This design was run with modified .lib files in place of the original ASAP7 PDK's. Gate delays, capacitances and power were changed (see the excerpt below), so these are not the results of the original ASAP7. The PDK's .lef, .gds and wire RC files are unchanged.

==> config.mk <==
export PLATFORM = asap7
export DESIGN_NAME = uart_tx_fifo
export DESIGN_NICKNAME = d
export VERILOG_FILES = /design/src/rtl/uart_tx_fifo.sv
export SDC_FILE = /design/constraint.sdc
export NUM_CORES = 1
export LEC_CHECK = 0
export ABC_AREA = 1
export BUFFER_PORTS_ARGS = -buffer_cell BUFx3_ASAP7_75t_R
export CORE_MARGIN = 1
export CORE_UTILIZATION = 50
export CORNER = TC
export CTS_CLUSTER_SIZE = 28
export DETAILED_ROUTE_END_ITERATION = 10
export GPL_TIMING_DRIVEN = 0
export PLACE_DENSITY_LB_ADDON = 0.2
export SLEW_MARGIN = 15
export SYNTH_ARGS = -nofsm -noshare
export SYNTH_HDL_FRONTEND = slang
export SYNTH_SLANG_ARGS = --single-unit
export TC_NLDM_LIB_FILES = /design/modified/asap7sc7p5t_AO_RVT_TT_nldm_211120.lib /design/modified/asap7sc7p5t_INVBUF_RVT_TT_nldm_220122.lib /design/modified/asap7sc7p5t_OA_RVT_TT_nldm_211120.lib /design/modified/asap7sc7p5t_SIMPLE_RVT_TT_nldm_211120.lib /design/modified/asap7sc7p5t_SEQ_RVT_TT_nldm_220123.lib
==> constraint.sdc <==
# times in ps, capacitances in fF
create_clock -name clk -period 300 [get_ports clk]
set_input_delay 60 -clock clk [delete_from_list [all_inputs] [get_ports clk]]
set_output_delay 60 -clock clk [all_outputs]
set_load 5 [all_outputs]
==> src/rtl/uart_tx_fifo.sv <==
// UART transmitter fed by a host-side FIFO; data width, parity and stop bits are parameters.
// Queued characters leave back-to-back, and each bit lasts MAIN_CLK/BAUD clock cycles.
module uart_tx_fifo #(
  parameter int MAIN_CLK   = 100000000,
  parameter int BAUD       = 115200,
  parameter int DATA_BITS  = 8,
  parameter int PARITY     = 0,
  parameter int STOP_BITS  = 1,
  parameter int FIFO_DEPTH = 4
) (
  input  logic                             clk,
  input  logic                             reset,
  input  logic                             tx_valid,
  output logic                             tx_ready,
  input  logic [DATA_BITS-1:0]             tx_data,
  output logic                             uart_tx,
  output logic                             tx_busy,
  output logic [$clog2(FIFO_DEPTH+1)-1:0]  fifo_level
);

  localparam int BAUD_DIVIDE = MAIN_CLK / BAUD;
  localparam int BW = $clog2(BAUD_DIVIDE);
  localparam int PW = $clog2(FIFO_DEPTH);
  localparam int LW = $clog2(FIFO_DEPTH + 1);
  localparam logic [BW-1:0] BAUD_LAST  = BW'(BAUD_DIVIDE - 1);
  localparam logic [LW-1:0] LEVEL_FULL = LW'(FIFO_DEPTH);
  localparam logic [3:0]    DATA_LAST  = 4'(DATA_BITS - 1);
  localparam logic [3:0]    STOP_LAST  = 4'(STOP_BITS - 1);

  localparam logic [2:0] ST_IDLE   = 3'd0;
  localparam logic [2:0] ST_START  = 3'd1;
  localparam logic [2:0] ST_DATA   = 3'd2;
  localparam logic [2:0] ST_PARITY = 3'd3;
  localparam logic [2:0] ST_STOP   = 3'd4;

  // Parity bit that makes data+parity odd (PARITY=1) or even (PARITY=2).
  function automatic logic calc_parity(input logic [DATA_BITS-1:0] d);
    return (^d) ^ (PARITY == 1);
  endfunction

  logic [DATA_BITS-1:0] mem_r [FIFO_DEPTH];
  logic [PW-1:0]        wr_ptr_r;
  logic [PW-1:0]        rd_ptr_r;
  logic [LW-1:0]        level_r;
  logic [LW-1:0]        level_next_s;
  logic [2:0]           state_r;
  logic [BW-1:0]        baud_cntr_r;
  logic [3:0]           bit_cnt_r;
  logic [DATA_BITS-1:0] shift_r;
  logic [DATA_BITS-1:0] head_s;
  logic                 parity_r;
  logic                 uart_tx_r;
  logic                 tx_ready_r;
  logic                 tx_busy_r;
  logic                 push_s;
  logic                 pop_s;
  logic                 bit_end_s;
  logic                 stop_done_s;
  logic                 fifo_empty_s;
  logic                 idle_next_s;

  assign head_s = mem_r[rd_ptr_r];

  // Handshake, bit-end detection, pop decision and next FIFO level.
  always_comb begin
    push_s       = tx_valid && tx_ready_r;
    fifo_empty_s = (level_r == {LW{1'b0}});
    bit_end_s    = (state_r != ST_IDLE) && (baud_cntr_r == {BW{1'b0}});
    stop_done_s  = bit_end_s && (state_r == ST_STOP) && (bit_cnt_r == STOP_LAST);
    if ((state_r == ST_IDLE) || stop_done_s) begin
      pop_s       = !fifo_empty_s;
      idle_next_s = fifo_empty_s;
    end else begin
      pop_s       = 1'b0;
      idle_next_s = 1'b0;
    end
    case ({push_s, pop_s})
      2'b10:   level_next_s = level_r + LW'(1);
      2'b01:   level_next_s = level_r - LW'(1);
      default: level_next_s = level_r;
    endcase
  end

  // FIFO storage is deliberately left unreset.
  always_ff @(posedge clk) begin
    if (push_s) begin
      mem_r[wr_ptr_r] <= tx_data;
    end
  end

  // Pointers, level and the registered host-side status outputs.
  always_ff @(posedge clk or posedge reset) begin
    if (reset) begin
      wr_ptr_r   <= {PW{1'b0}};
      rd_ptr_r   <= {PW{1'b0}};
      level_r    <= {LW{1'b0}};
      tx_ready_r <= 1'b1;
      tx_busy_r  <= 1'b0;
    end else begin
      if (push_s) begin
        wr_ptr_r <= wr_ptr_r + PW'(1);
      end
      if (pop_s) begin
        rd_ptr_r <= rd_ptr_r + PW'(1);
      end
      level_r    <= level_next_s;
      tx_ready_r <= (level_next_s != LEVEL_FULL);
      tx_busy_r  <= !(idle_next_s && (level_next_s == {LW{1'b0}}));
    end
  end

  // Frame sequencer: the baud counter only runs inside a frame.
  always_ff @(posedge clk or posedge reset) begin
    if (reset) begin
      state_r     <= ST_IDLE;
      uart_tx_r   <= 1'b1;
      baud_cntr_r <= {BW{1'b0}};
      bit_cnt_r   <= 4'd0;
      shift_r     <= {DATA_BITS{1'b0}};
      parity_r    <= 1'b0;
    end else if (state_r == ST_IDLE) begin
      if (pop_s) begin
        state_r     <= ST_START;
        uart_tx_r   <= 1'b0;
        baud_cntr_r <= BAUD_LAST;
        bit_cnt_r   <= 4'd0;
        shift_r     <= head_s;
        parity_r    <= calc_parity(head_s);
      end else begin
        uart_tx_r <= 1'b1;
      end
    end else if (!bit_end_s) begin
      baud_cntr_r <= baud_cntr_r - BW'(1);
    end else begin
      baud_cntr_r <= BAUD_LAST;
      case (state_r)
        ST_START: begin
          state_r   <= ST_DATA;
          uart_tx_r <= shift_r[0];
          bit_cnt_r <= 4'd0;
        end
        ST_DATA: begin
          if (bit_cnt_r == DATA_LAST) begin
            bit_cnt_r <= 4'd0;
            if (PARITY != 0) begin
              state_r   <= ST_PARITY;
              uart_tx_r <= parity_r;
            end else begin
              state_r   <= ST_STOP;
              uart_tx_r <= 1'b1;
            end
          end else begin
            shift_r   <= {1'b0, shift_r[DATA_BITS-1:1]};
            uart_tx_r <= shift_r[1];
            bit_cnt_r <= bit_cnt_r + 4'd1;
          end
        end
        ST_PARITY: begin
          state_r   <= ST_STOP;
          uart_tx_r <= 1'b1;
          bit_cnt_r <= 4'd0;
        end
        ST_STOP: begin
          if (bit_cnt_r != STOP_LAST) begin
            bit_cnt_r <= bit_cnt_r + 4'd1;
          end else if (pop_s) begin
            // Next character starts on this very edge: no idle gap.
            state_r   <= ST_START;
            uart_tx_r <= 1'b0;
            bit_cnt_r <= 4'd0;
            shift_r   <= head_s;
            parity_r  <= calc_parity(head_s);
          end else begin
            state_r   <= ST_IDLE;
            uart_tx_r <= 1'b1;
          end
        end
        default: begin
          state_r   <= ST_IDLE;
          uart_tx_r <= 1'b1;
        end
      endcase
    end
  end

  assign uart_tx    = uart_tx_r;
  assign tx_ready   = tx_ready_r;
  assign tx_busy    = tx_busy_r;
  assign fifo_level = level_r;

endmodule

==> asap7_excerpts/config.mk <==
# Some lines of asap7/config.mk
# A value set with ?= is a default, which the design's own settings replace.
export DONT_USE_CELLS          = *x1p*_ASAP7* *xp*_ASAP7*
export DONT_USE_CELLS          += SDF* ICG*
export MIN_ROUTING_LAYER       ?= M2
export MIN_CLK_ROUTING_LAYER   ?= M4
export MAX_ROUTING_LAYER       ?= M7
==> asap7_excerpts/tech.lef <==
# Some lines of asap7/lef/asap7_tech_1x_201209.lef
LAYER M2
  TYPE ROUTING ;
  DIRECTION HORIZONTAL ;
  WIDTH 0.018 ;
  PITCH 0.045 0.036 ;
END M2
LAYER M3
  TYPE ROUTING ;
  DIRECTION VERTICAL ;
  PITCH 0.036 ;
  WIDTH 0.018 ;
END M3
LAYER M4
  TYPE ROUTING ;
  DIRECTION HORIZONTAL ;
  PITCH 0.048 ;
  WIDTH 0.024 ;
END M4
LAYER M5
  TYPE ROUTING ;
  DIRECTION VERTICAL ;
  PITCH 0.048 ;
  WIDTH 0.024 ;
END M5
LAYER M6
  TYPE ROUTING ;
  DIRECTION HORIZONTAL ;
  PITCH 0.064 ;
  WIDTH 0.032 ;
END M6
LAYER M7
  TYPE ROUTING ;
  DIRECTION VERTICAL ;
  PITCH 0.064 ;
  WIDTH 0.032 ;
  TYPE ROUTING ;
  DIRECTION VERTICAL ;
END M7
# Some lines of asap7/lef/asap7sc7p5t_28_R_1x_220121a.lef
SITE asap7sc7p5t
  CLASS CORE ;
  SIZE 0.054 BY 0.270 ;
END asap7sc7p5t
==> asap7_excerpts/setRC.tcl <==
# Some lines of asap7/setRC.tcl
# Resistance in kohm and capacitance in fF, per um of wire. Final timing uses extracted values instead.
set_layer_rc -layer M2 -resistance 4.62311E-02 -capacitance 1.84542E-01
set_layer_rc -layer M3 -resistance 3.63251E-02 -capacitance 1.53955E-01
set_layer_rc -layer M4 -resistance 2.03083E-02 -capacitance 1.89434E-01
set_layer_rc -layer M5 -resistance 1.93005E-02 -capacitance 1.71593E-01
set_layer_rc -layer M6 -resistance 1.18619E-02 -capacitance 1.76146E-01
set_layer_rc -layer M7 -resistance 1.25311E-02 -capacitance 1.47030E-01
set_wire_rc -signal -resistance 3.23151E-02 -capacitance 1.73323E-01
set_wire_rc -clock -resistance 5.13971E-02 -capacitance 1.44549E-01
==> asap7_excerpts/modified/cells.lib <==
/* Modified .lib (not the original ASAP7 values) */
/* An excerpt, not the whole library; the values are the modified ones that the flow read. It holds,
   for a selection of cell families, the type with the most total area after synthesis of the first
   run. It also covers part of the worst setup path after layout of the first run. Some of that
   path's arcs have their delay table, with only the index points near the path's slews and loads.
   Of an arc's conditions, only those that set its delay on the path are kept. Further tables are
   examples, with their first few index points only. Units and nominal conditions, the same in each
   file, are given once. Other cells, attributes and tables are omitted. */
/* /design/modified/asap7sc7p5t_AO_RVT_TT_nldm_211120.lib (modified) */
library (asap7sc7p5t_AO_RVT_TT_nldm_211120) {
  delay_model : table_lookup;
  capacitive_load_unit (1,ff);
  leakage_power_unit : "1pW";
  time_unit : "1ps";
  voltage_unit : "1V";
  input_threshold_pct_fall : 50;
  input_threshold_pct_rise : 50;
  nom_voltage : 0.7;
  output_threshold_pct_fall : 50;
  output_threshold_pct_rise : 50;
  slew_lower_threshold_pct_fall : 10;
  slew_lower_threshold_pct_rise : 10;
  slew_upper_threshold_pct_fall : 90;
  slew_upper_threshold_pct_rise : 90;
  lu_table_template (delay_template_7x7_x1) {
    variable_1 : input_net_transition;
    variable_2 : total_output_net_capacitance;
  }
  power_lut_template (power_template_7x7_x1) {
    variable_1 : input_transition_time;
    variable_2 : total_output_net_capacitance;
  }
  cell (AO21x1_ASAP7_75t_R) {
    area : 0.08748;
    leakage_power () {
      value : 112.84;
    }
    pin (Y) {
      direction : output;
      function : "(A1 * A2) + (B)";
      max_capacitance : 46.08;
      timing () {
        related_pin : "B";
        timing_sense : positive_unate;
        timing_type : combinational;
        when : "(!A1 * A2)";
        cell_fall (delay_template_7x7_x1) {
          index_1 ("20, 40");
          index_2 ("0.72, 1.44");
          values ( \
            "27.8177, 31.2429", \
            "32.7041, 36.2449" \
          );
        }
      }
      internal_power () {
        related_pin : "B";
        when : "(!A1 * !A2)";
        rise_power (power_template_7x7_x1) {
          index_1 ("5, 10");
          index_2 ("0.72, 1.44, 2.88");
          values ( \
            "0.075804, 0.0788445, 0.0813337", \
            "0.072684, 0.0755528, 0.0781335" \
          );
        }
      }
    }
    pin (A1) {
      direction : input;
      capacitance : 0.383657;
    }
    pin (A2) {
      direction : input;
      capacitance : 0.393314;
    }
    pin (B) {
      direction : input;
      capacitance : 0.393809;
    }
  }
}
/* /design/modified/asap7sc7p5t_INVBUF_RVT_TT_nldm_220122.lib (modified) */
library (asap7sc7p5t_INVBUF_RVT_TT_nldm_211120) {
  lu_table_template (delay_template_7x7_x1) {
    variable_1 : input_net_transition;
    variable_2 : total_output_net_capacitance;
  }
  cell (BUFx2_ASAP7_75t_R) {
    area : 0.0729;
    leakage_power () {
      value : 126.876;
    }
    pin (Y) {
      direction : output;
      function : "A";
      max_capacitance : 92.16;
      timing () {
        related_pin : "A";
        timing_sense : positive_unate;
        timing_type : combinational;
        cell_fall (delay_template_7x7_x1) {
          index_1 ("10, 20");
          index_2 ("1.44, 2.88");
          values ( \
            "14.5111, 16.7218", \
            "17.1607, 19.3098" \
          );
        }
      }
    }
    pin (A) {
      direction : input;
      capacitance : 0.512908;
    }
  }
  cell (INVx1_ASAP7_75t_R) {
    area : 0.04374;
    leakage_power () {
      value : 49.624;
    }
    pin (Y) {
      direction : output;
      function : "!A";
      max_capacitance : 46.08;
      timing () {
        related_pin : "A";
        timing_sense : negative_unate;
        timing_type : combinational;
        cell_fall (delay_template_7x7_x1) {
          index_1 ("20, 40, 80");
          index_2 ("1.44, 2.88");
          values ( \
            "10.6994, 14.7214", \
            "14.2581, 19.6666", \
            "18.9743, 26.5573" \
          );
        }
      }
    }
    pin (A) {
      direction : input;
      capacitance : 0.650924;
    }
  }
}
/* /design/modified/asap7sc7p5t_OA_RVT_TT_nldm_211120.lib (modified) */
library (asap7sc7p5t_OA_RVT_TT_nldm_211120) {
  lu_table_template (delay_template_7x7_x1) {
    variable_1 : input_net_transition;
    variable_2 : total_output_net_capacitance;
  }
  cell (OA21x2_ASAP7_75t_R) {
    area : 0.10206;
    leakage_power () {
      value : 170.709;
    }
    pin (Y) {
      direction : output;
      function : "(A1 * B) + (A2 * B)";
      max_capacitance : 92.16;
    }
    pin (A1) {
      direction : input;
      capacitance : 0.416013;
    }
    pin (A2) {
      direction : input;
      capacitance : 0.438668;
    }
    pin (B) {
      direction : input;
      capacitance : 0.42949;
    }
  }
  cell (OAI21x1_ASAP7_75t_R) {
    area : 0.11664;
    pin (Y) {
      direction : output;
      function : "(!A1 * !A2) + (!B)";
      max_capacitance : 46.08;
      timing () {
        related_pin : "A1";
        timing_sense : negative_unate;
        timing_type : combinational;
        cell_rise (delay_template_7x7_x1) {
          index_1 ("5, 10");
          index_2 ("2.88, 5.76, 11.52");
          values ( \
            "16.5767, 26.4219, 46.0484", \
            "17.9683, 27.7818, 47.4413" \
          );
        }
      }
    }
    pin (A1) {
      direction : input;
      capacitance : 0.8343;
    }
    pin (A2) {
      direction : input;
      capacitance : 0.714373;
    }
    pin (B) {
      direction : input;
      capacitance : 0.938018;
    }
  }
}
/* /design/modified/asap7sc7p5t_SIMPLE_RVT_TT_nldm_211120.lib (modified) */
library (asap7sc7p5t_SIMPLE_RVT_TT_nldm_211120) {
  lu_table_template (delay_template_7x7_x1) {
    variable_1 : input_net_transition;
    variable_2 : total_output_net_capacitance;
  }
  power_lut_template (power_template_7x7_x1) {
    variable_1 : input_transition_time;
    variable_2 : total_output_net_capacitance;
  }
  cell (AND2x2_ASAP7_75t_R) {
    area : 0.08748;
    leakage_power () {
      value : 148.288;
    }
    pin (Y) {
      direction : output;
      function : "(A * B)";
      max_capacitance : 92.16;
    }
    pin (A) {
      direction : input;
      capacitance : 0.405994;
    }
    pin (B) {
      direction : input;
      capacitance : 0.44211;
    }
  }
  cell (AND3x4_ASAP7_75t_R) {
    area : 0.20412;
    pin (Y) {
      direction : output;
      function : "(A * B * C)";
      max_capacitance : 184.32;
      timing () {
        related_pin : "B";
        timing_sense : positive_unate;
        timing_type : combinational;
        cell_rise (delay_template_7x7_x1) {
          index_1 ("20, 40");
          index_2 ("2.88, 5.76, 11.52");
          values ( \
            "21.7522, 24.7013, 29.6138", \
            "24.8426, 27.8027, 32.7854" \
          );
        }
      }
    }
    pin (A) {
      direction : input;
      capacitance : 0.835725;
    }
    pin (B) {
      direction : input;
      capacitance : 0.800388;
    }
    pin (C) {
      direction : input;
      capacitance : 0.827224;
    }
  }
  cell (FAx1_ASAP7_75t_R) {
    area : 0.20412;
    leakage_power () {
      value : 294.943;
    }
    pin (CON) {
      direction : output;
      function : "(!A * !B) + (!A * !CI) + (!B * !CI)";
      max_capacitance : 46.08;
      timing () {
        related_pin : "CI";
        timing_sense : negative_unate;
        timing_type : combinational;
        when : "(!A * B)";
        cell_rise (delay_template_7x7_x1) {
          index_1 ("5, 10, 20");
          index_2 ("0.72, 1.44, 2.88");
          values ( \
            "11.6734, 15.346, 22.5413", \
            "12.6455, 16.3029, 23.5041", \
            "14.5469, 18.2592, 25.4506" \
          );
        }
      }
    }
    pin (SN) {
      direction : output;
      function : "(A * B * !CI) + (A * !B * CI) + (!A * B * CI) + (!A * !B * !CI)";
      max_capacitance : 46.08;
    }
    pin (A) {
      direction : input;
      capacitance : 1.55292;
    }
    pin (B) {
      direction : input;
      capacitance : 1.6972;
    }
    pin (CI) {
      direction : input;
      capacitance : 1.27029;
    }
  }
  cell (NAND2x1_ASAP7_75t_R) {
    area : 0.08748;
    leakage_power () {
      value : 122.256;
    }
    pin (Y) {
      direction : output;
      function : "(!A) + (!B)";
      max_capacitance : 46.08;
      internal_power () {
        related_pin : "B";
        rise_power (power_template_7x7_x1) {
          index_1 ("5, 10, 20");
          index_2 ("0.72, 1.44");
          values ( \
            "0.122154, 0.127013", \
            "0.117348, 0.121155", \
            "0.112594, 0.115491" \
          );
        }
      }
    }
    pin (A) {
      direction : input;
      capacitance : 0.881263;
    }
    pin (B) {
      direction : input;
      capacitance : 0.881395;
    }
  }
  cell (NAND3x2_ASAP7_75t_R) {
    area : 0.2916;
    pin (Y) {
      direction : output;
      function : "(!A) + (!B) + (!C)";
      max_capacitance : 92.16;
      timing () {
        related_pin : "A";
        timing_sense : negative_unate;
        timing_type : combinational;
        cell_fall (delay_template_7x7_x1) {
          index_1 ("40, 80");
          index_2 ("2.88, 5.76, 11.52, 23.04");
          values ( \
            "13.2253, 17.8595, 25.109, 37.5646", \
            "16.3851, 22.6159, 32.2678, 47.2617" \
          );
        }
      }
    }
    pin (A) {
      direction : input;
      capacitance : 2.35302;
    }
    pin (B) {
      direction : input;
      capacitance : 2.30009;
    }
    pin (C) {
      direction : input;
      capacitance : 2.12236;
    }
  }
  cell (NOR2x1_ASAP7_75t_R) {
    area : 0.08748;
    leakage_power () {
      value : 145.251;
    }
    pin (Y) {
      direction : output;
      function : "(!A * !B)";
      max_capacitance : 46.08;
      timing () {
        related_pin : "A";
        timing_sense : negative_unate;
        timing_type : combinational;
        cell_rise (delay_template_7x7_x1) {
          index_1 ("5, 10, 20");
          index_2 ("0.72, 1.44, 2.88");
          values ( \
            "8.9263, 11.6247, 16.9406", \
            "10.3724, 13.0921, 18.4357", \
            "12.6685, 15.6948, 21.067" \
          );
        }
      }
    }
    pin (A) {
      direction : input;
      capacitance : 1.07146;
    }
    pin (B) {
      direction : input;
      capacitance : 1.08838;
    }
  }
  cell (OR2x2_ASAP7_75t_R) {
    area : 0.08748;
    leakage_power () {
      value : 202.751;
    }
    pin (Y) {
      direction : output;
      function : "(A) + (B)";
      max_capacitance : 92.16;
      timing () {
        related_pin : "A";
        timing_sense : positive_unate;
        timing_type : combinational;
        cell_rise (delay_template_7x7_x1) {
          index_1 ("5, 10");
          index_2 ("1.44, 2.88");
          values ( \
            "18.877, 22.3191", \
            "20.6769, 24.1353" \
          );
        }
      }
    }
    pin (A) {
      direction : input;
      capacitance : 0.526986;
    }
    pin (B) {
      direction : input;
      capacitance : 0.541595;
    }
  }
  cell (TIEHIx1_ASAP7_75t_R) {
    area : 0.04374;
    leakage_power () {
      value : 0.990821;
    }
    pin (H) {
      direction : output;
      function : "1";
    }
  }
  cell (XOR2x2_ASAP7_75t_R) {
    area : 0.16038;
    leakage_power () {
      value : 294.333;
    }
    pin (Y) {
      direction : output;
      function : "(A * !B) + (!A * B)";
      max_capacitance : 92.16;
      timing () {
        related_pin : "A";
        timing_sense : positive_unate;
        timing_type : combinational;
        when : "!B";
        cell_fall (delay_template_7x7_x1) {
          index_1 ("10, 20, 40");
          index_2 ("1.44, 2.88, 5.76");
          values ( \
            "18.7435, 21.2076, 25.2265", \
            "20.9188, 23.3754, 27.3952", \
            "25.3567, 27.8147, 31.8449" \
          );
        }
      }
    }
    pin (A) {
      direction : input;
      capacitance : 0.837962;
    }
    pin (B) {
      direction : input;
      capacitance : 0.884548;
    }
  }
}
/* /design/modified/asap7sc7p5t_SEQ_RVT_TT_nldm_220123.lib (modified) */
library (asap7sc7p5t_SEQ_RVT_TT_nldm_220123) {
  lu_table_template (delay_template_7x7) {
    variable_1 : input_net_transition;
    variable_2 : total_output_net_capacitance;
  }
  power_lut_template (passive_power_template_7x1) {
    variable_1 : input_transition_time;
  }
  cell (DFFASRHQNx1_ASAP7_75t_R) {
    area : 0.37908;
    leakage_power () {
      value : 349.152;
    }
    pin (QN) {
      direction : output;
      function : "IQN";
      max_capacitance : 46.08;
      timing () {
        related_pin : "CLK";
        timing_sense : non_unate;
        timing_type : rising_edge;
        cell_rise (delay_template_7x7) {
          index_1 ("20, 40, 80");
          index_2 ("2.88, 5.76");
          values ( \
            "42.0563, 50.5182", \
            "45.4008, 53.8651", \
            "50.1423, 58.6065" \
          );
        }
      }
    }
    pin (CLK) {
      direction : input;
      capacitance : 0.402722;
      internal_power () {
        when : "(!D * !RESETN * !SETN * !QN)";
        rise_power (passive_power_template_7x1) {
          index_1 ("5, 10");
          values ( \
            "0.154868, 0.153183" \
          );
        }
      }
    }
    pin (D) {
      direction : input;
      capacitance : 0.488661;
    }
    pin (RESETN) {
      direction : input;
      capacitance : 0.643617;
    }
    pin (SETN) {
      direction : input;
      capacitance : 0.939122;
    }
    ff (IQN,IQNN) {
      clear : "!SETN";
      clocked_on : "CLK";
      next_state : "!D";
      preset : "!RESETN";
    }
  }
}
(results with the modified .lib)
Word-level counts from Yosys, hierarchy flattened
Memory sizes are Yosys's and may differ from the RTL's. Index checks and enable logic that the tools add are counted.

Flip-flop bits (word level): 35. Memory bits (writable): 32. Memories: 1.

Memories: mem_r (words 4, width 8, read ports 1, clocked after Yosys merged registers in 0, wr ports 1, line 41) `logic [DATA_BITS-1:0] mem_r [FIFO_DEPTH];`.

Add/subtract/negate cells: 6. Equality and inequality tests: 12. Mux-type cells: 33. Reduce and logical (&&, ||, !) cells: 23.

Operators with widths (number): two-way mux 8 bit (5); two-way mux 10 bit (3); two-way mux 4 bit (5); one-hot mux 8 bit (2 select lines) (1); two-way mux 3 bit (5); inequality test 3 bit (second input constant) (4); one-hot mux 3 bit (4 select lines) (1); one-hot mux 4 bit (3 select lines) (1); logical NOT 10 bit (1); two-way mux 1 bit (10); subtractor 10 x 1 -> 10 bit (second input constant) (1); logical NOT 3 bit (3); AND reduction 4 bit (2); nonzero test 4 bit (2); == test 3 x 2 -> 1 bit (second input constant) (2); one-hot mux 3 bit (2 select lines) (1); nonzero test 3 bit (2); logical AND 1 bit (5); adder 2 x 1 -> 2 bit (second input constant) (2); adder 4 x 1 -> 4 bit (second input constant) (1); == test 4 x 3 -> 1 bit (second input constant) (1); logical NOT 4 bit (1); AND reduction 2 bit (2); adder 3 x 1 -> 3 bit (second input constant) (1); other kinds (11) (12).

Longest topological paths before layout
Gate-level depths: netlist of the first run.

Word-level depth: 11. Gate-level depth with buffers: 12. Mapped depth without buffers: 11.

Least setup slack after synthesis of the first run
OpenSTA, ideal clock, no wires.

Path kind: register to register. Start: reg baud_cntr_r[0]. End: reg tx_ready_r, in the netlist tx_ready. Setup time: 11.1 ps. Arrival time: 230.3 ps. Required time: 288.9 ps. Path slack: 58.5 ps. Stages on the path, launching flop included: 13. Buffers on the path: 1. Cells stage by stage: DFFASRHQNx1 -> AND3x4 -> NAND2x2 -> OAI21x1 -> NAND3x2 -> AO21x1 -> BUFx2 -> FAx1 -> INVx1 -> OAI21x1 -> OAI21x1 -> XOR2x2 -> NAND2x2.

Word-level cells in the longest chain between the ends: 9. Elaborated cells between the ends (all ways): 10. Those cells by class: eq/ne (3); mux (2); reduce/logical (5).

Ends and longest elaborated chain: start: declaration (line 47) `logic [BW-1:0] baud_cntr_r;`; start signal: assignment (line 117) `baud_cntr_r <= {BW{1'b0}};`; start signal: assignment (line 133) `baud_cntr_r <= baud_cntr_r - BW'(1);`; logical NOT 10 bit (*) (line 68) `bit_end_s = (state_r != ST_IDLE) && (baud_cntr_r == {BW{1'b0}});`; logical AND 1 bit (*) (line 68); logical AND 1 bit (*) (2 in series) (line 69) `stop_done_s = bit_end_s && (state_r == ST_STOP) && (bit_cnt_r == STOP_LAST);`; logical OR 1 bit (*) (line 70) `if ((state_r == ST_IDLE) || stop_done_s) begin`; two-way mux 1 bit (*) (line 70); == test 2 x 1 -> 1 bit or == test 2 bit (tied branches) (line 77) `case ({push_s, pop_s})`; one-hot mux 3 bit (2 select lines) (*) (line 77); via level_next_s[2] (line 45) `logic [LW-1:0] level_next_s;`; inequality test 3 bit (*) (line 107) `tx_ready_r <= (level_next_s != LEVEL_FULL);`; end signal: assignment (line 107); end: declaration (line 53) `logic tx_ready_r;`.

The timed path passes the listed nets; every way through them passes the cells marked *. A chain may end at the register's enable or synchronous reset.

Worst setup path after layout of the first run
Same ends and word-level chain as after synthesis.

The excerpt's cells in the synthesized netlist of the first run
Instances and area: DFFASRHQNx1 (number 35, area of all instances 13.268 µm²); NAND2x1 (number 54, area of all instances 4.724 µm²); AO21x1 (number 44, area of all instances 3.849 µm²); OA21x2 (number 37, area of all instances 3.776 µm²); BUFx2 (number 46, area of all instances 3.353 µm²); OAI21x1 (number 19, area of all instances 2.216 µm²); INVx1 (number 50, area of all instances 2.187 µm²); AND2x2 (number 20, area of all instances 1.750 µm²); XOR2x2 (number 6, area of all instances 0.962 µm²); NAND3x2 (number 1, area of all instances 0.292 µm²); NOR2x1 (number 3, area of all instances 0.262 µm²); AND3x4 (number 1, area of all instances 0.204 µm²); FAx1 (number 1, area of all instances 0.204 µm²); OR2x2 (number 2, area of all instances 0.175 µm²); TIEHIx1 (number 1, area of all instances 0.044 µm²); types not in the excerpt (14) (number 85, area of all instances 15.848 µm²); all cells (number 405, area of all instances 53.115 µm²).

Slew, load and delay along the final worst setup path of the first run
Loads are pin plus wire capacitance. Wire resistance can move a delay away from a plain table lookup.

Path kind: register to register. Clock arrival at the launching flip-flop: 43.6 ps.

Arcs: DFFASRHQNx1 (pins CLK to QN, transitions rise to rise, input wire delay 0.0 ps, slew at the input 23.7 ps, output load 3.35 fF, cell delay 44.0 ps); AND3x4 (pins B to Y, transitions rise to rise, input wire delay 0.2 ps, slew at the input 26.4 ps, output load 2.79 fF, cell delay 22.6 ps); NAND2x2 (pins B to Y, transitions rise to fall, input wire delay 0.3 ps, slew at the input 10.1 ps, output load 1.70 fF, cell delay 6.6 ps); OAI21x1 (pins A1 to Y, transitions fall to rise, input wire delay 0.2 ps, slew at the input 8.9 ps, output load 8.01 fF, cell delay 34.8 ps); NAND3x2 (pins A to Y, transitions rise to fall, input wire delay 0.4 ps, slew at the input 68.8 ps, output load 7.69 fF, cell delay 23.9 ps); AO21x1 (pins B to Y, transitions fall to fall, input wire delay 1.1 ps, slew at the input 33.2 ps, output load 0.56 fF, cell delay 30.2 ps); BUFx2 (pins A to Y, transitions fall to fall, input wire delay 0.0 ps, slew at the input 10.3 ps, output load 1.43 fF, cell delay 14.6 ps); FAx1 (pins CI to CON, transitions fall to rise, input wire delay 0.1 ps, slew at the input 6.9 ps, output load 0.90 fF, cell delay 13.0 ps); INVx1 (pins A to Y, transitions rise to fall, input wire delay 0.1 ps, slew at the input 24.3 ps, output load 1.95 fF, cell delay 12.9 ps); OAI21x1 (pins B to Y, transitions fall to rise, input wire delay 0.2 ps, slew at the input 15.3 ps, output load 1.01 fF, cell delay 8.5 ps); OAI21x1 (pins B to Y, transitions rise to fall, input wire delay 0.1 ps, slew at the input 17.7 ps, output load 0.91 fF, cell delay 11.0 ps); XOR2x2 (pins A to Y, transitions fall to fall, input wire delay 0.0 ps, slew at the input 11.6 ps, output load 2.29 fF, cell delay 20.5 ps); NAND2x2 (pins A to Y, transitions fall to rise, input wire delay 0.2 ps, slew at the input 10.3 ps, output load 1.20 fF, cell delay 8.9 ps).

Arrival time: 298.2 ps. Required time: 332.6 ps. Path slack: 34.4 ps.

(results with the modified .lib)
==> results of run 1 <==
critical path: cells and delay by family (launching register included):
kind / cells / cell delay (ps)
xor gates and xnor gates: 1 / 20
DFF: 1 / 44
buffers and inverters: 2 / 27
and+or+nand+nor: 4 / 62
AOI/OAI and AO/OA: 4 / 85
adders and majority gates: 1 / 13
state kept, by name, summed over array words and instances, names as in the netlist:
register / cells
bit_cnt_r: 4
rd_ptr_r: 2
baud_cntr_r: 10
uart_tx: 1
tx_ready: 1
tx_busy: 1
mem_r: 32
shift_r: 8
fifo_level: 3
state_r: 3
wr_ptr_r: 2
cell families (layout without fill, tap and decap cells):
kind of cell | count (synthesis) | count (layout) | synth area share (%)
compound gates | 115 | 115 | 22.5
xor+xnor | 9 | 9 | 2.77
fa+ha+maj | 1 | 1 | 0.384
buf+inv | 103 | 135 | 11.6
flops | 67 | 67 | 42.5
other cells | 1 | 35 | 0.0823
simple gates | 109 | 109 | 20.0
metal layers:
layer / GRT usage (%) / up-vias / wire [µm]
M7: 0 / - / 0
M6: 0 / 0 / 0
M5: 2.69 / 0 / 26
M4: 2.26 / 25 / 48
M3: 14.9 / 101 / 428
M2: 16.0 / 1863 / 338
M1: - / 1342 / -
placed cells by master, fill, tap and decap left out, types with 17 or more instances in the layout:
master       instances
OAI21x1             19
OA21x2              37
BUFx2               55
BUFx3               17
AND2x2              20
DFFHQNx1            32
DFFASRHQNx1         35
NAND2x1             54
AO21x1              44
TIEHIx1             35
INVx1               50
power groups by stage:
stage | sequential [mW] | clock [mW] | combinational, mW
after floorplan | 0.255 | 0 | 0.291
after global placement | 0.260 | 0 | 0.324
after detailed placement | 0.261 | 0 | 0.327
after CTS | 0.256 | 0.152 | 0.329
after global routing | 0.261 | 0.162 | 0.346
final | 0.256 | 0.149 | 0.328
final cells by class:
class | count | share of cell area [%]
clock inverters | 6 | 0.710
repair buffers | 16 | 2.35
clock buffers | 10 | 1.64
multi-input cells | 234 | 40.8
well taps | 74 | 3.62
flip-flops and latches | 67 | 37.9
tie cells | 35 | 2.57
inverters | 55 | 4.16
plain buffers | 48 | 6.22
through the flow:
stage	hold slack [ps]	setup slack, ps
global route	35.9	21.7
CTS	34.3	33.2
detailed placement	34.9	40.0
finish	34.4	34.4
floorplan	33.1	58.5
global placement	34.8	42.6
worst min path at each step:
stage,cells after the start,end
floorplan,1,bit_cnt_r[1]$_DFFE_PP0P_
global placement,1,bit_cnt_r[1]$_DFFE_PP0P_
detailed placement,1,bit_cnt_r[1]$_DFFE_PP0P_
CTS,1,bit_cnt_r[1]$_DFFE_PP0P_
global route,1,bit_cnt_r[1]$_DFFE_PP0P_
finish,1,bit_cnt_r[1]$_DFFE_PP0P_
==> run metrics, run 1 <==
DP Cell Count 529; Die Span X 12.3 µm; max_slew headroom 31.9%; CP Cell Sequence AND3x4 > NAND2x2 > OAI21x1 > NAND3x2 > AO21x1 > BUFx2 > FAx1 > INVx1 > OAI21x1 > OAI21x1 > XOR2x2 > NAND2x2; sequential cell area fraction in the yosys report 42.5%; internal power 453 µW; Final period util 88.5%; Nets 478; top cells by count, synth NAND2x1, INVx1, BUFx2, AO21x1, OA21x2; Synth Flop Type DFFASRHQNx1; total track usage 7.34%; static leakage 55.9 nW; Register Area 22.6 µm²; Mapped Cells 405; status complete, no violations; Async S/R FF share, synth 52.2%; maximum clock path buffer count 2; Critical R2R Launch baud_cntr_r[0]$_DFFE_PP0P_; top-area cell type share of the netlist area 25.0%; worst hold path class flip-flop to flip-flop; Sw Share 38.2%; Worst R2R Path Depth 12; yosys warns 1; Slew Viols, Final 0; net load switching power 280 µW; # H-tree levels 3; total power 733 µW; initial DRC count 50; area added between synthesis and finish 12.1%; Comb pwr share 44.8%; Sink Count 67; share of cells above drive strength 1 34.8%; worst setup path class flip-flop to flip-flop; router iterations before antenna repair 3; fmax 3770 MHz; Synth cell types 29; Worst Path Arrival 298 ps; setup TNS 0 ps; fin util 58.1%; vias in the first global route 3041; pin count of the biggest net entering global routing 36; Worst Tran Pin Value 218 ps; TritonCTS clock tree done; ranking of synthesized cells by area DFFASRHQNx1, DFFHQNx1, NAND2x1; DRC Markers 0; crit path to tx_ready$_DFF_PP1_; slowest CP cell DFFASRHQNx1; RSZ-0062 raised after global routing no; final instance area 59.6 µm²; pwr dens 12300 mW/mm²; Ports 17; CP max FO 8; DRT antenna net count 0; first-pass GRT wire length 1400 µm; Seq cells post-synth 67; count of final hold-check violations 0; core area 102 µm²; Final min period 266 ps; slowest cell delay on critical path 44 ps; clk_skew 4.03 ps; Sequential Power Share 34.9%; cell area after synthesis 53.1 µm²; CP Launch Point baud_cntr_r[0]$_DFFE_PP0P_; GP Congestion 0.528; Port Buffers 16; max_cap viols 0; standard-cell rows 37; Clk pwr share 20.3%; setup bufs post-CTS 0; Wirelength per Cell 1.54 µm; largest area contributor in the netlist DFFASRHQNx1; most common cell in the netlist NAND2x1; hpwl dp 606 µm; Layout Cells excl Fill 545; Die ar. 151 µm²; syn avg cell area 0.131 µm²; Max VDD drop 3.60 mV; CTS root buf BUFx2; # fillers 568; Post-Route WL 842 µm; hold_buf cts 0; Worst-Skew Late Latency 44 ps; Crit. End Element flip-flop; vias per cell 6.11; Worst Path Required 333 ps; crit path launch type flip-flop; Initial Utilization 51.8%; Placed Area 58.2 µm²; R2R Setup Slk 34 ps; post-CTS sizing 0; HP Start bit_cnt_r[1]$_DFFE_PP0P_; die height 12.3 µm; routed vias 3331; area occupied by multi-input gates 24.3 µm²; crit-path most repeated cell OAI21x1; Worst R2R End tx_ready$_DFF_PP1_; Diodes inserted 0; CTS clk-pin slew, worst paths 24 ps; Num CTS Buffers 9; final setup vio count 0; GRT Residual Overflow 0
Note: power is estimated with default switching activity, not from simulation.
==> inputs of run 2 (changes only) <==
Settings changed: BUFFER_PORTS_ARGS -buffer_cell BUFx3_ASAP7_75t_R to not set, DONT_BUFFER_PORTS set to 1.
(results with the modified .lib)
==> run metrics, run 2 (synthesis gave the netlist of run 1 again) <==
DRT antenna net count 0 (unchanged); vias in the first global route 3045 (+0.13%); Initial Utilization 51.8% (unchanged); core area 102 µm² (unchanged); routed vias 3256 (-2.3%); maximum clock path buffer count 2 (unchanged); # fillers 550 (-3.2%); Final min period 266 ps (+0.480 ps); Biggest register mem_r; most frequent cells in the layout BUFx2, NAND2x1, INVx1; crit path launch type flip-flop; router iterations before antenna repair 3 (unchanged); WL M2 333 µm (-1.5%); Worst Tran Pin Value 223 ps (+5.02 ps); Slew Viols, Final 0 (unchanged); final instance area 58.2 µm² (-2.2%); share of cells above drive strength 1 32.5% (-2.3 points); Sink Count 67 (unchanged); clk_skew 4.93 ps (+0.902 ps); Hold Path End mem_r[0][1]$_DFFE_PP_; CP max FO 8 (unchanged); die height 12.3 µm (unchanged); fmax 3760 MHz (-0.18%); Ports 17 (unchanged); status complete, no violations; initial DRC count 38 (-24%); Worst Path Arrival 299 ps (about the same); Port Buffers 0 (-16); CTS clk-pin slew, worst paths 27 ps (+3 ps); Critical R2R Launch baud_cntr_r[0]$_DFFE_PP0P_; Die Span X 12.3 µm (unchanged); hpwl dp 589 µm (-2.7%); worst hold path class primary input to flip-flop; Top Registers mem_r: 32 flops, baud_cntr_r: 10 flops, shift_r: 8 flops; Worst R2R End tx_ready$_DFF_PP1_; count of final hold-check violations 0 (unchanged); setup bufs post-CTS 0 (unchanged); GP Congestion 0.517 (-2.1%); Die ar. 151 µm² (unchanged); Register Area 22.6 µm² (unchanged); area added between synthesis and finish 9.63%; Worst Path Required 333 ps (about the same); Num CTS Buffers 9 (unchanged); max_slew headroom 30.4% (-1.6 points); R2R Setup Slk 34 ps (about the same); RSZ-0062 raised after global routing no; Wirelength per Cell 1.57 µm (+1.8%); Post-Route WL 832 µm (-1.2%); hold_buf cts 0 (unchanged); HP Start tx_data[1]; Crit. End Element flip-flop; DRC Markers 0 (unchanged); M4 routed WL 52 µm (+8.3%); total track usage 7.23% (-0.11 points); max reg flops 32 (unchanged); pin count of the biggest net entering global routing 36 (unchanged); max_cap viols 0 (unchanged); most common cell after layout, fill and taps aside BUFx2; final setup vio count 0 (unchanged); worst setup path class flip-flop to flip-flop; Final period util 88.7% (+0.16 points); CTS root buf BUFx2; setup TNS 0 ps (unchanged); WL M3 427 µm (-0.23%); hold path cells 2 (+1); Worst-Skew Late Latency 45 ps (about the same); Diodes inserted 0 (unchanged); Worst R2R Path Depth 12 (unchanged); standard-cell rows 37 (unchanged); GRT Residual Overflow 0 (unchanged); Max VDD drop 3.67 mV (+2.1%); Nets 462 (-3.3%); Placed Area 56.8 µm² (-2.4%); TritonCTS clock tree done; static leakage 54.3 nW (-3.0%); pwr dens 12400 mW/mm² (+1.1%); vias per cell 6.16 (+0.70%); post-CTS sizing 0 (unchanged); # H-tree levels 3 (unchanged); first-pass GRT wire length 1420 µm (+1.2%); area occupied by multi-input gates 24.3 µm² (unchanged)
-- run 2: cell types whose count changed in the layout (fill, tap and decap cells not counted) --
cell | previous run | this run
INVx3 | 3 | 1
INVx4 | 1 | 3
INVx5 | 0 | 1
BUFx3 | 17 | 1
INVx2 | 7 | 6
-- run 2: how the worst max path moves through the flow --
stage | start | endpoint | slack (ps) | cells past startpoint
3_5_place_dp | baud_cntr_r[0]$_DFFE_PP0P_ | tx_ready$_DFF_PP1_ | 38 | 12
3_3_place_gp | baud_cntr_r[0]$_DFFE_PP0P_ | tx_ready$_DFF_PP1_ | 42 | 12
5_1_grt | state_r[0]$_DFFE_PP0P_ | tx_busy$_DFF_PP0_ | 19 | 12
2_1_floorplan | baud_cntr_r[0]$_DFFE_PP0P_ | tx_ready$_DFF_PP1_ | 59 | 12
6_report | baud_cntr_r[0]$_DFFE_PP0P_ | tx_ready$_DFF_PP1_ | 34 | 12
4_1_cts | baud_cntr_r[0]$_DFFE_PP0P_ | tx_ready$_DFF_PP1_ | 34 | 12
-- run 2: per-layer routing --
layer,up-vias,part of all wire [%],track usage [%]
M1,1310,-,-
M2,1800,40,16.2
M3,127,51,14.9
M4,19,6.3,2.07
M5,0,2.2,1.98
M6,0,0,0
M7,-,0,0
-- run 2: layout make-up --
| type | instances | area share, % |
|---|---|---|
| clock inverter | 6 | 0.851 |
| tie | 35 | 2.63 |
| multi-input combinational | 234 | 41.7 |
| tap | 74 | 3.71 |
| inverter | 55 | 4.26 |
| clock buffer | 10 | 1.68 |
| sequential | 67 | 38.8 |
| buffer | 48 | 6.36 |
-- run 2: through the flow --
step	hold slack (ps)	utilization (%)	instances	setup slack, ps	power [mW]
6_report	33.6	56.8	529	33.9	0.724
2_1_floorplan	33.1	-	439	58.5	0.546
3_3_place_gp	34.5	55.4	513	41.5	0.571
4_1_cts	33.0	56.8	529	34.1	0.728
5_1_grt	29.3	56.8	529	18.8	0.757
3_5_place_dp	35.5	55.4	513	38.1	0.573
-- run 2: critical path, stage by stage (launching register included) --
cell and delay (ps):
DFFASRHQNx1 43, AND3x4 22, NAND2x2 7, OAI21x1 35, NAND3x2 24, AO21x1 31, BUFx2 15, FAx1 13
INVx1 13, OAI21x1 8, OAI21x1 11, XOR2x2 21, NAND2x2 8
-- run 2: power by group --
group / switching [mW] / total (mW) / internal, mW / leakage [nW]
Clock: 0.0991 / 0.155 / 0.0564 / 1.59
Combinational: 0.135 / 0.312 / 0.177 / 36.2
Sequential: 0.0461 / 0.257 / 0.210 / 16.5
Total: 0.280 / 0.724 / 0.444 / 54.3
